--- src/rtl/pipe_pkg.sv ---
// Shared definitions for the pipeline stage registers.
//   CTRL_W           : width of the control bit-vector carried by every stage
//   CTRL_*           : bit positions inside the control vector
//   DEF_DATA_W/ADDR_W: default payload and write-address widths
//   entry_t          : packed {data, ctrl, waddr} entry at the default widths
package pipe_pkg;

   localparam int CTRL_W     = 4;
   localparam int DEF_DATA_W = 16;
   localparam int DEF_ADDR_W = 4;

   localparam int CTRL_MEM_WEN    = 0;
   localparam int CTRL_MEM_REN    = 1;
   localparam int CTRL_MEM_TO_REG = 2;
   localparam int CTRL_REG_WEN    = 3;

   typedef struct packed {
      logic [DEF_DATA_W-1:0] data;
      logic [CTRL_W-1:0]     ctrl;
      logic [DEF_ADDR_W-1:0] waddr;
   } entry_t;

endpackage

--- src/rtl/pipe_stage_reg_entry.sv ---
// pipe_entry_reg: one valid bit plus one entry word.
//   clk   : rising-edge clock
//   rst   : synchronous active-low reset, clears valid and zeroes the entry
//   load  : capture d and mark the entry valid
//   clear : mark the entry invalid (the stored word is kept); wins over load
//   d     : entry to capture
//   valid : entry present
//   q     : stored entry
module pipe_entry_reg #(
   parameter int W = 24
) (
   input  logic         clk,
   input  logic         rst,
   input  logic         load,
   input  logic         clear,
   input  logic [W-1:0] d,
   output logic         valid,
   output logic [W-1:0] q
);

   always_ff @(posedge clk) begin
      if (!rst) begin
         valid <= 1'b0;
         q     <= '0;
      end else if (clear) begin
         valid <= 1'b0;
      end else if (load) begin
         valid <= 1'b1;
         q     <= d;
      end
   end

endmodule

--- src/rtl/pipe_stage_reg.sv ---
// pipe_stage_reg: parametrised pipeline latch with valid/ready handshake,
// optional two-entry skid buffer, flush and occupancy reporting.
//   clk, rst                     : clock, synchronous active-low reset
//   flush                        : drop every held entry and any entry offered now
//   in_valid/in_ready            : upstream handshake
//   in_data/in_ctrl/in_waddr     : incoming entry
//   out_valid/out_ready          : downstream handshake
//   out_data/out_ctrl/out_waddr  : head entry (out_ctrl is 0 whenever out_valid=0)
//   occupancy                    : number of held entries, 0..2
//
// Handshake: a transfer happens on a rising clk edge where valid and ready are
// both 1. valid never depends on ready on the same side; once out_valid is 1
// the head entry stays put until out_ready takes it (or flush/reset drops it).
module pipe_stage_reg #(
   parameter int DATA_W = pipe_pkg::DEF_DATA_W,
   parameter int CTRL_W = pipe_pkg::CTRL_W,
   parameter int ADDR_W = pipe_pkg::DEF_ADDR_W,
   parameter bit SKID   = 1'b1
) (
   input  logic              clk,
   input  logic              rst,
   input  logic              flush,
   input  logic              in_valid,
   output logic              in_ready,
   input  logic [DATA_W-1:0] in_data,
   input  logic [CTRL_W-1:0] in_ctrl,
   input  logic [ADDR_W-1:0] in_waddr,
   output logic              out_valid,
   input  logic              out_ready,
   output logic [DATA_W-1:0] out_data,
   output logic [CTRL_W-1:0] out_ctrl,
   output logic [ADDR_W-1:0] out_waddr,
   output logic [1:0]        occupancy
);

   import pipe_pkg::*;

   localparam int ENTRY_W = DATA_W + CTRL_W + ADDR_W;

   logic [ENTRY_W-1:0] in_entry;
   logic [ENTRY_W-1:0] main_d;
   logic [ENTRY_W-1:0] main_q;
   logic [ENTRY_W-1:0] skid_q;
   logic               main_valid;
   logic               skid_valid;
   logic               main_load;
   logic               main_clear;
   logic               skid_load;
   logic               skid_clear;
   logic               in_xfer;
   logic               out_xfer;

   assign in_entry = {in_data, in_ctrl, in_waddr};
   assign in_xfer  = in_valid & in_ready;
   assign out_xfer = main_valid & out_ready;

   // Main is always the head. The skid only fills while main is stalled, so
   // the skid entry is always younger than main and ordering is preserved.
   always_comb begin
      main_load  = 1'b0;
      main_clear = 1'b0;
      skid_load  = 1'b0;
      skid_clear = 1'b0;
      main_d     = in_entry;
      if (flush) begin
         main_clear = 1'b1;
         skid_clear = 1'b1;
      end else if (skid_valid && out_xfer) begin
         // in_ready is 0 while the skid is full, so no input competes here
         main_load  = 1'b1;
         main_d     = skid_q;
         skid_clear = 1'b1;
      end else if (in_xfer && (!main_valid || out_xfer)) begin
         main_load = 1'b1;
      end else begin
         if (in_xfer) begin
            skid_load = 1'b1;
         end
         if (out_xfer) begin
            main_clear = 1'b1;
         end
      end
   end

   pipe_entry_reg #(.W(ENTRY_W)) u_main (
      .clk   (clk),
      .rst   (rst),
      .load  (main_load),
      .clear (main_clear),
      .d     (main_d),
      .valid (main_valid),
      .q     (main_q)
   );

   if (SKID) begin : g_skid
      pipe_entry_reg #(.W(ENTRY_W)) u_skid (
         .clk   (clk),
         .rst   (rst),
         .load  (skid_load),
         .clear (skid_clear),
         .d     (in_entry),
         .valid (skid_valid),
         .q     (skid_q)
      );
      // Registered ready: depends only on the skid flop, never on out_ready.
      assign in_ready = ~skid_valid;
   end else begin : g_no_skid
      logic unused_skid;
      assign skid_valid  = 1'b0;
      assign skid_q      = '0;
      assign in_ready    = ~main_valid | out_ready;
      assign unused_skid = skid_load | skid_clear;
   end

   assign out_valid = main_valid;
   assign out_data  = main_q[ENTRY_W-1 -: DATA_W];
   assign out_ctrl  = main_valid ? main_q[ADDR_W +: CTRL_W] : '0;
   assign out_waddr = main_q[ADDR_W-1:0];
   assign occupancy = {1'b0, main_valid} + {1'b0, skid_valid};

endmodule

--- config.mk ---
export PLATFORM = asap7
export DESIGN_NAME = pipe_stage_reg
export DESIGN_NICKNAME = d
export VERILOG_FILES = /design/src/rtl/pipe_pkg.sv /design/src/rtl/pipe_stage_reg_entry.sv /design/src/rtl/pipe_stage_reg.sv
export SDC_FILE = /design/constraint.sdc
export NUM_CORES = 1
export LEC_CHECK = 0
export ABC_AREA = 1
export CORE_MARGIN = 2.5
export CORE_UTILIZATION = 40
export CORNER = TC
export DETAILED_ROUTE_END_ITERATION = 16
export DONT_BUFFER_PORTS = 1
export PLACE_DENSITY = 0.67
export SYNTH_ARGS = -nofsm -noshare
export SYNTH_HDL_FRONTEND = slang
export SYNTH_SLANG_ARGS = --single-unit
--- constraint.sdc ---
# times in ps, capacitances in fF
create_clock -name clk -period 310 [get_ports clk]
set_input_delay 62 -clock clk [delete_from_list [all_inputs] [get_ports clk]]
set_output_delay 62 -clock clk [all_outputs]
set_load 1 [all_outputs]
==> summary.md, run 1 <==
| Metric | Value |
|---|---|
| DR vias/cell | `6.026` |
| Slowest Stage Delay on Critical Path | `about 93 ps` |
| Yosys top cell area share | `between 30% and 40%` |
| Root Buffer | `BUFx2` |
| Core footprint | `between 100 and 150 µm²` |
| CP endpoint kind | `output port` |
| Cell Area, Synth | `42.49 µm²` |
| Outcome | `completed` |
| Die width | `between 15 and 20 µm` |
| Proportion of layout cells with a drive suffix above 1 | `20.40%` |
| Setup TNS | `0 ps` |
| Post-Route WL | `roughly 810 µm` |
| PortBufs | `0` |
| Die area | `234.3 µm²` |
| Fill count | `527` |
| Post-DR wirelength/cell | `1.902 µm` |
| Storage cell area | `around 15 µm²` |
| DRC | `0` |
| Initial drt markers | `28` |
| Worst path bufs/invs | `1` |
| # IOs | `between 50 and 60` |
| MaxCap Viol Count | `0` |
| First-pass DRT Iterations | `2` |
| Vias in the first global route | `approximately 2500` |
| CP max-delay cell | `DFFHQNx1` |
| Ant. Diodes | `0` |
| Most instantiated library cell after synthesis | `NOR2x1` |
| Main area contributors after synthesis | `DFFHQNx1, NOR2x1, AOI21x1, OAI21x1, BUFx2` |
| Final Hold Violating Endpoints | `0` |
| Power Density | `a little under 8000 nW/µm²` |
| Placer congestion estimate | `0.5050` |
| Final Max Slew Viols | `0` |
| CP arrival | `approximately 220 ps` |
| CP Max Fanout | `6` |
| Asr flop ratio synth | `0%` |
| Clk Latency, worst-skew pair | `roughly 56 ps` |
| GRT Overall Usage | `under 10%` |
| Seq cells post-synth | `50` |
| Die Y | `15.31 µm` |
| Worst-path clk slew | `around 43 ps` |
| Hpwl dp | `577 µm` |
| Hold_ws | `3.252 ps` |
| ANT nets after route | `0` |
| Slew HR | `approximately two thirds` |
| CTS H-tree depth | `2` |
| WS Path Type | `flop to output port` |
| Library cells used by synthesis | `20` |
| Starting Density | `between 40% and 50%` |
| Area Overhead vs Synth | `4.118%` |
| TritonCTS clock tree | `done` |
| Syn Nets | `385` |
| DR vias | `roughly 2600` |
| Synth Flop Type | `DFFHQNx1` |
| Post-DP Area | `41.87 µm²` |
| Syn_area_per_cell | `roughly 0.12 µm²` |
| CTS buffer count | `5` |
| First-pass GRT wire length | `1263 µm` |
| CP Cell Sequence | `NOR2x2 > BUFx3` |
| Setup Skew | `around 4.4 ps` |
| P_leak | `between 30 and 40 nW` |
| Cts repair resizes | `0` |
| Max Buffers Root-to-Sink | `2` |
| CTS sink count | `50` |
| Sequential cell area fraction in the yosys report | `roughly 34%` |
| Synthesis Warnings | `1` |
| Total Power | `between 0.3 and 0.4 mW` |
| F_max | `~3600 MHz` |
| Setup-failing EPs final | `0` |
| Cell taking the most area after synthesis | `DFFHQNx1` |
| Synth top cells by count | `NOR2x1, AOI21x1, DFFHQNx1, INVx1, OAI21x1` |
| CP Launch Type | `flop` |
| Delay-heaviest family, CP | `flip-flops` |
| WP data required | `248 ps` |
| Largest net degree at the start of global routing | `50` |
| Grt total ovfl | `0` |
| Min cycle time layout | `279.6 ps` |
| Post-layout nets | `between 300 and 400` |
| Crit share post-route | `90.20%` |
| Area of the multi-input gates | `around 22 µm²` |
| Site Rows | `37` |
| RSZ-0062 raised after global routing | `no` |
| Worst min path class | `input pin to flop` |
| Reg2Reg Setup Slack | `roughly 31 ps` |
| Worst vdd ir | `~2.3 mV` |
| Slew of the pin with the lowest slew margin | `107.6 ps` |
| Synth Instances | `between 300 and 400` |
| Fin area | `about 44 µm²` |
## final timing paths
kind                       startpoint             endpoint  cells after the start
setup / recovery  g_skid.u_skid.valid         occupancy[1]                      2
hold / removal            in_data[11]  g_skid.u_skid.q[19]                      2
setup reg to reg  g_skid.u_skid.valid         u_main.q[19]                      6
hold reg to reg           u_main.q[7]          u_main.q[7]                      3
## cell usage in the layout (no fill, tap or decap)
cell / Yosys / routed
NOR2x1: 77 / 77
OAI21x1: 50 / 50
AOI21x1: 50 / 50
DFFHQNx1: 50 / 50
INVx1: 50 / 49
BUFx2: 31 / 28
AND2x2: 25 / 25
BUFx3: 4 / 8
NAND2x1: 3 / 3
BUFx6f: 3 / 2
INVx4: 1 / 1
XOR2x2: 1 / 1
NOR2x2: 1 / 1
NAND2x2: 1 / 1
INVx2: 0 / 1
NAND3x2: 1 / 1
INVx3: 1 / 1
OR3x1: 1 / 1
AND4x1: 1 / 1
BUFx4f: 4 / 1
BUFx10: 0 / 1
## power breakdown
part	total, mW	switching (mW)	leakage, nW	internal [mW]
clock network	0.0990	0.0600	0.853	0.0390
registers	0.201	0.00304	11.1	0.198
logic	0.0516	0.0323	21.6	0.0192
total	0.352	0.0954	33.5	0.256
## layer usage
layer  GRT usage [%]  up-vias  wire, µm
M7                 0        -         0
M3             8.003      100       358
M4             1.969       41        75
M5             2.109        0        69
M1                 -     1067         -
M2             8.583     1365       309
M6                 0        0         0
## sequential cells by signal, indices dropped and copies added (netlist names)
name	count
g_skid.u_skid.q	24
g_skid.u_skid.valid	1
u_main.q	24
u_main.valid	1
## worst reg2reg max path, stage by stage (launching register included)
cell and delay (ps):
DFFHQNx1 93, NOR2x2 39, NAND2x2 26, INVx3 34, AOI21x1 43, NOR2x1 16, AOI21x1 13
## through the flow
step,utilization [%],cells,setup slack [ps]
6_report,43.16,427,30.37
5_1_grt,43.16,427,21.96
4_1_cts,43.09,426,28.99
3_5_place_dp,40.85,397,43.91
3_3_place_gp,40.85,397,52.62
2_1_floorplan,-,356,69.92
## repair_timing
item | CTS | global route
hold endpoints to repair | 19 | 1
hold buffers | 21 | 1
setup buffers | 0 | 0
## cells by family (layout without fill, tap and decap cells)
group / count (synthesis) / after routing / share of synthesized area, %
flip-flops: 50 / 50 / 34.32
XOR/XNOR: 1 / 1 / 0.3775
AO/OA/AOI/OAI: 100 / 100 / 27.45
AND/OR/NAND/NOR: 110 / 110 / 23.44
buffers and inverters: 95 / 92 / 14.41
## layout make-up
cell class | count | area share, %
sequential | 50 | 32.96
clock buffer | 8 | 1.714
timing repair buffer | 32 | 5.867
multi-input combinational | 211 | 49.24
inverter | 52 | 5.339
tap | 74 | 4.878
Note: power is estimated with default switching activity, not from simulation.
==> run 2: changes to the inputs <==
--- a/config.mk
+++ b/config.mk
@@ -12,6 +12,7 @@
 export DETAILED_ROUTE_END_ITERATION = 16
 export DONT_BUFFER_PORTS = 1
 export PLACE_DENSITY = 0.67
+export REMOVE_ABC_BUFFERS = 1
 export SYNTH_ARGS = -nofsm -noshare
 export SYNTH_HDL_FRONTEND = slang
 export SYNTH_SLANG_ARGS = --single-unit
==> run 2 against run 1 <==
  * Register-to-register slack improved by 4 ps
  * Fmax decreased by 1.5%
  * Die area unchanged
  * Combinational power increased by 1%
  * First-iteration DRC count increased by 54%
  * Count of clock-buffer cells in the layout unchanged
  * Critical path type unchanged
  * Critical endpoint is now occupancy[0]
  * Largest power group unchanged
==> summary.md, run 2 (synthesis results as in run 1) <==
| Metric | Value |
|---|---|
| Outcome | `completed` |
| Highest-count cells in the layout ignoring fill and taps | `NOR2x1, OAI21x1, AOI21x1, DFFHQNx1, INVx1` |
| First-pass GRT wire length | `1236 µm (-2.1%)` |
| PortBufs | `0 (unchanged)` |
| Worst-path clk slew | `47 ps (+4 ps)` |
| GRT Overall Usage | `4.142% (-0.071 points)` |
| Max Buffers Root-to-Sink | `2 (unchanged)` |
| Min cycle time layout | `284.0 ps (+4.389 ps)` |
| CTS sink count | `50 (unchanged)` |
| Setup-failing EPs final | `0 (unchanged)` |
| RSZ-0062 raised after global routing | `no` |
| DR vias/cell | `5.918 (-1.8%)` |
| CP arrival | `222 ps (+4 ps)` |
| TritonCTS clock tree | `done` |
| Proportion of layout cells with a drive suffix above 1 | `19.94% (-0.45 points)` |
| R2R cell count | `6 (unchanged)` |
| Fin area | `44.13 µm² (-0.23%)` |
| CP Launch Type | `flop` |
| Grt total ovfl | `0 (unchanged)` |
| RR Endpoint | `u_main.q[0]` |
| Slew of the pin with the lowest slew margin | `110.6 ps (+2.984 ps)` |
| Final Hold Violating Endpoints | `0 (unchanged)` |
| Post-Route WL | `784 µm (-3.4%)` |
| ANT nets after route | `0 (unchanged)` |
| Routed M4 length | `93 µm (+24%)` |
| # Post-CTS Setup Buffers | `0 (unchanged)` |
| CTS H-tree depth | `2 (unchanged)` |
| Reg2Reg Setup Slack | `35 ps (+4 ps)` |
| Post-DR wirelength/cell | `1.845 µm (-3.0%)` |
| WS Path Type | `flop to output port` |
| Crit share post-route | `91.62% (+1.4 points)` |
| Initial drt markers | `43 (+54%)` |
| DRC | `0 (unchanged)` |
| Hold depth | `2 (unchanged)` |
| First-pass DRT Iterations | `4 (+2)` |
| Power Density | `8015 nW/µm² (+0.76%)` |
| CP endpoint kind | `output port` |
| M2 Wirelength | `306 µm (-0.97%)` |
| Slew HR | `65.44% (-0.93 points)` |
| Starting Density | `41.45% (unchanged)` |
| CTS buffer count | `5 (unchanged)` |
| Core footprint | `102.5 µm² (unchanged)` |
| Largest net degree at the start of global routing | `50 (unchanged)` |
| Worst vdd ir | `2.693 mV (+19%)` |
| Final Max Slew Viols | `0 (unchanged)` |
| Clk Latency, worst-skew pair | `58 ps (+2 ps)` |
| Hold Path Origin | `rst` |
| Root Buffer | `BUFx2` |
| Post-layout nets | `379 (-0.52%)` |
| Post-DP Area | `41.55 µm² (-0.77%)` |
| Placer congestion estimate | `0.4939 (-2.2%)` |
| Fill count | `520 (-1.3%)` |
| Most common cell after layout, fill and taps aside | `NOR2x1` |
| MaxCap Viol Count | `0 (unchanged)` |
| Area Overhead vs Synth | `3.878%` |
| # IOs | `57 (unchanged)` |
| Site Rows | `37 (unchanged)` |
| Largest regs | `g_skid.u_skid.q: 24 flops, u_main.q: 24 flops` |
| Hpwl dp | `519 µm (-10%)` |
| Hold_ws | `8.243 ps (+4.991 ps)` |
| Die width | `15.31 µm (unchanged)` |
| DR vias | `2515 (-2.3%)` |
| P_leak | `33.21 nW (-0.91%)` |
| Vias in the first global route | `2434 (-3.0%)` |
| Worst min path class | `input pin to flop` |
| M3 Wirelength | `341 µm (-4.7%)` |
| R2R Path Start | `u_main.valid` |
| Setup Skew | `6.534 ps (+2.099 ps)` |
| CP Max Fanout | `5 (-1)` |
| Die area | `234.3 µm² (unchanged)` |
| Ant. Diodes | `0 (unchanged)` |
| F_max | `3521 MHz (-1.5%)` |
| WP data required | `248 ps (about the same)` |
| Die Y | `15.31 µm (unchanged)` |
| Hold Path End | `g_skid.u_skid.q[9]` |
## run 2: changes by cell type in the layout (fill, tap and decap cells not counted), sizes merged
cell | before | now
BUF | 40 | 38
## run 2: worst max-delay path, cell delays in order, from the launching register on
cell	delay, ps
DFFHQNx1	89
BUFx3	38
XOR2x2	36
## run 2: power breakdown
part           internal, mW  total (mW)  switching [mW]
Sequential            0.198       0.201         0.00310
Combinational        0.0196      0.0522          0.0326
Clock                0.0390       0.100          0.0611
Total                 0.257       0.354          0.0969
## run 2: stage by stage
step	TNS, ps	cells	power, mW	worst slack, ps	util (%)
floorplan	-6242	313	0.2514	-200.8	-
global placement	0	392	0.2554	52.87	40.54
detailed placement	0	392	0.2560	49.08	40.54
CTS	0	423	0.3565	22.59	42.92
global route	0	425	0.3656	16.10	43.06
finish	0	425	0.3537	25.98	43.06
## run 2: routing by layer
metal | share of wire [%] | GRT usage [%] | vias to the layer above
M7 | 0 | 0 | -
M6 | 0 | 0 | 0
M5 | 5.6 | 1.469 | 0
M4 | 12 | 2.699 | 28
M3 | 43 | 7.500 | 103
M2 | 39 | 8.708 | 1321
M1 | - | - | 1063
## run 2: area by class of cell
class                   count  area [µm²]  share of cell area (%)
multi-input cells         211       21.78                   49.36
flip-flops and latches     50       14.58                   33.04
repair buffers             30       2.493                   5.649
inverters                  52       2.362                   5.352
well taps                  74       2.158                   4.889
clock buffers               8      0.7582                   1.718
## run 2: worst max path at each step
stage                        startpoint      endpoint  slack, ps  cells after the start
detailed placement  g_skid.u_skid.valid   u_main.q[3]         49                      6
floorplan                         flush   u_main.q[0]       -201                      5
global route               u_main.valid  occupancy[0]         16                      2
global placement    g_skid.u_skid.valid  u_main.q[14]         53                      6
CTS                        u_main.valid  occupancy[0]         23                      2
finish                     u_main.valid  occupancy[0]         26                      2
## run 2: repair_timing
action,CTS,global route
hold buffers,23,2
resized for setup,0,0
hold endpoints to repair,23,5
==> run 3: changes to the inputs <==
--- a/config.mk
+++ b/config.mk
@@ -5,7 +5,6 @@
 export SDC_FILE = /design/constraint.sdc
 export NUM_CORES = 1
 export LEC_CHECK = 0
-export ABC_AREA = 1
 export CORE_MARGIN = 2.5
 export CORE_UTILIZATION = 40
 export CORNER = TC
==> run 3 against run 2 <==
  * Total power fell by 8.6%
  * Sequential power barely moved
  * Largest cell class is now flip-flops and latches
  * Highest routed layer unchanged
  * Routed wire length fell by 20%
==> summary.md, run 3 <==
| Metric | Value |
|---|---|
| Clk Latency, worst-skew pair | `56 ps (about the same)` |
| CTS buffer count | `5 (unchanged)` |
| Cell Area, Synth | `32.88 µm² (-23%)` |
| Power Density | `9757 nW/µm² (+22%)` |
| Sw frac | `22.91% (-4.5 points)` |
| Yosys top cell area share | `44.35% (+10 points)` |
| Synth Flop Type | `DFFHQNx1` |
| Sequential Power Share | `62.1% (+5.2 points)` |
| CTS sink count | `50 (unchanged)` |
| Slew HR | `74.37% (+8.9 points)` |
| RR Endpoint | `u_main.q[15]` |
| Site Rows | `32 (-14%)` |
| MaxCap Viol Count | `0 (unchanged)` |
| Main area contributors after synthesis | `DFFHQNx1, NAND2x1, AO32x1, OA211x2, OR2x2` |
| Core footprint | `77.92 µm² (-24%)` |
| Hold Path Origin | `flush` |
| Synthesis Warnings | `1 (unchanged)` |
| Library cells used by synthesis | `19 (-5.0%)` |
| WS Path Type | `flop to output port` |
| Die Y | `14.07 µm (-8.1%)` |
| Total Power | `0.3234 mW (-8.6%)` |
| Die width | `14.07 µm (-8.1%)` |
| Placed Instances | `287 (-27%)` |
| Placer congestion estimate | `0.4903 (-0.73%)` |
| Initial drt markers | `20 (-53%)` |
| DR vias | `1958 (-22%)` |
| # IOs | `57 (unchanged)` |
| GRT M2 Usage | `8.289% (-0.42 points)` |
| First-pass DRT Iterations | `4 (unchanged)` |
| Die area | `197.9 µm² (-16%)` |
| # hold bufs at CTS | `2 (-91%)` |
| Highest-count cells in the layout ignoring fill and taps | `NAND2x1, DFFHQNx1, INVx1` |
| RSZ-0062 raised after global routing | `no` |
| Routing usage on M3 | `5.521% (-2.0 points)` |
| CP Cell Sequence | `BUFx3 > XOR2x2` |
| F_max | `3645 MHz (+3.5%)` |
| Largest net degree at the start of global routing | `49 (-2.0%)` |
| Syn_area_per_cell | `0.1294 µm² (+8.5%)` |
| R2R cell count | `5 (-1)` |
| Outcome | `completed` |
| Min cycle time layout | `274.3 ps (-9.693 ps)` |
| Post-layout nets | `262 (-31%)` |
| CTS H-tree depth | `2 (unchanged)` |
| Pint | `0.2493 mW (-3.0%)` |
| Fin area | `33.14 µm² (-25%)` |
| Final Hold Violating Endpoints | `0 (unchanged)` |
| Grt peak-use layer | `M2` |
| M4 GRT Util | `3.109% (+0.41 points)` |
| Final Max Slew Viols | `0 (unchanged)` |
| Delay-heaviest family, CP | `flip-flops` |
| Worst path bufs/invs | `1 (unchanged)` |
| Worst-path clk slew | `45 ps (-2 ps)` |
| CP endpoint kind | `output port` |
| Hold Path End | `u_main.valid` |
| TritonCTS clock tree | `done` |
| WP data required | `248 ps (about the same)` |
| CP arrival | `212 ps (-10 ps)` |
| Root Buffer | `BUFx2` |
| Comb pwr share | `7.6% (-7.2 points)` |
| Reg2Reg Setup Slack | `41 ps (+6 ps)` |
| CP Max Fanout | `6 (+1)` |
| Post-DP Area | `32.16 µm² (-23%)` |
| Hpwl dp | `448.6 µm (-14%)` |
| Crit share post-route | `88.49% (-3.1 points)` |
| Proportion of layout cells with a drive suffix above 1 | `29.49% (+9.5 points)` |
| Worst vdd ir | `2.368 mV (-12%)` |
| Vias in the first global route | `1754 (-28%)` |
| DRC | `0 (unchanged)` |
| Slew of the pin with the lowest slew margin | `82.03 ps (-28.56 ps)` |
| Cell taking the most area after synthesis | `DFFHQNx1` |
| ANT nets after route | `0 (unchanged)` |
| Fill count | `378 (-27%)` |
| Synth top cells by count | `DFFHQNx1, NAND2x1, INVx1` |
| Post-DR wirelength/cell | `2.097 µm (+14%)` |
| Cts repair resizes | `0 (unchanged)` |
| Ant. Diodes | `0 (unchanged)` |
| Sw power | `0.07407 mW (-24%)` |
| Area Overhead vs Synth | `0.7978%` |
| Post-Route WL | `625 µm (-20%)` |
| # Post-CTS Setup Buffers | `0 (unchanged)` |
| Starting Density | `42.20% (+0.75 points)` |
| Slowest Stage Delay on Critical Path | `80 ps (-9 ps)` |
| Non-filler instance count after layout | `298 (-30%)` |
| DR vias/cell | `6.570 (+11%)` |
| CP Launch Type | `flop` |
| GRT Overall Usage | `3.817% (-0.33 points)` |
| Asr flop ratio synth | `0% (unchanged)` |
| Worst min path class | `input pin to flop` |
| Sequential cell area fraction in the yosys report | `44.35% (+10 points)` |
| Grt total ovfl | `0 (unchanged)` |
| Setup-failing EPs final | `0 (unchanged)` |
| CP max-delay cell | `DFFHQNx1` |
| Largest regs | `g_skid.u_skid.q: 24 flops, u_main.q: 24 flops` |
| Clock Power Share | `30.3% (+2.0 points)` |
| PortBufs | `0 (unchanged)` |
| Max Buffers Root-to-Sink | `2 (unchanged)` |
| Hold_ws | `7.964 ps (-0.2789 ps)` |
| Setup Skew | `5.737 ps (-0.7962 ps)` |
| Synth Instances | `254 (-29%)` |
| Hold depth | `2 (unchanged)` |
| R2R Path Start | `g_skid.u_skid.valid` |
| First-pass GRT wire length | `958 µm (-22%)` |
| Finished Core Util | `42.53% (-0.52 points)` |
| Seq cells post-synth | `50 (unchanged)` |
| P_leak | `28.65 nW (-14%)` |
[run 3: final cells by class]
type	count	area, µm²	area share (%)
Clock buffer	8	0.7582	2.288
Tap cell	64	1.866	5.631
Inverter	28	1.254	3.784
Sequential cell	50	14.58	43.99
Timing Repair Buffer	9	0.8019	2.420
Multi-Input combinational cell	139	13.88	41.88
[run 3: worst max path at each step]
stage,from,endpoint,slack (ps),cells after the start
3_3_place_gp,g_skid.u_skid.valid,u_main.q[12],51,5
5_1_grt,u_main.valid,occupancy[0],25,2
4_1_cts,u_main.valid,occupancy[0],32,2
6_report,u_main.valid,occupancy[0],36,2
3_5_place_dp,g_skid.u_skid.valid,u_main.q[8],49,5
2_1_floorplan,u_main.valid,u_main.q[0],-82,4
[run 3: logic make-up after synthesis]
family                 share of synthesized area [%]
XOR/XNOR                                      0.4878
AND/OR/NAND/NOR                                22.71
buffers and inverters                          13.44
flip-flops                                     44.35
AO/OA/AOI/OAI                                  19.02
[run 3: per-layer routing]
layer  vias to the layer above  routed length, µm  share of wire (%)
M1                         788                  -                  -
M2                        1026                248                 40
M3                         111                220                 35
M4                          33                 94                 15
M5                           0                 61                9.8
M6                           0                  0                  0
M7                           -                  0                  0
[run 3: power by group through the flow]
stage	clock, mW	sequential, mW	combinational (mW)
final	0.0980	0.201	0.0246
after global routing	0.106	0.201	0.0265
after CTS	0.101	0.201	0.0250
after detailed placement	0	0.210	0.0244
after global placement	0	0.210	0.0241
after floorplan	0	0.210	0.0203
[run 3: metrics by stage]
step	setup slack [ps]	setup TNS (ps)
6_report	35.67	0
5_1_grt	25.13	0
4_1_cts	32.05	0
3_5_place_dp	49.41	0
3_3_place_gp	51.11	0
2_1_floorplan	-82.44	-2868
[run 3: worst register-to-register path, delay by kind of cell (launching register included)]
family | cells | stage delay, ps
flip-flops | 1 | 85
AND/OR/NAND/NOR | 2 | 81
buffers and inverters | 2 | 67
AO/OA/AOI/OAI | 1 | 23
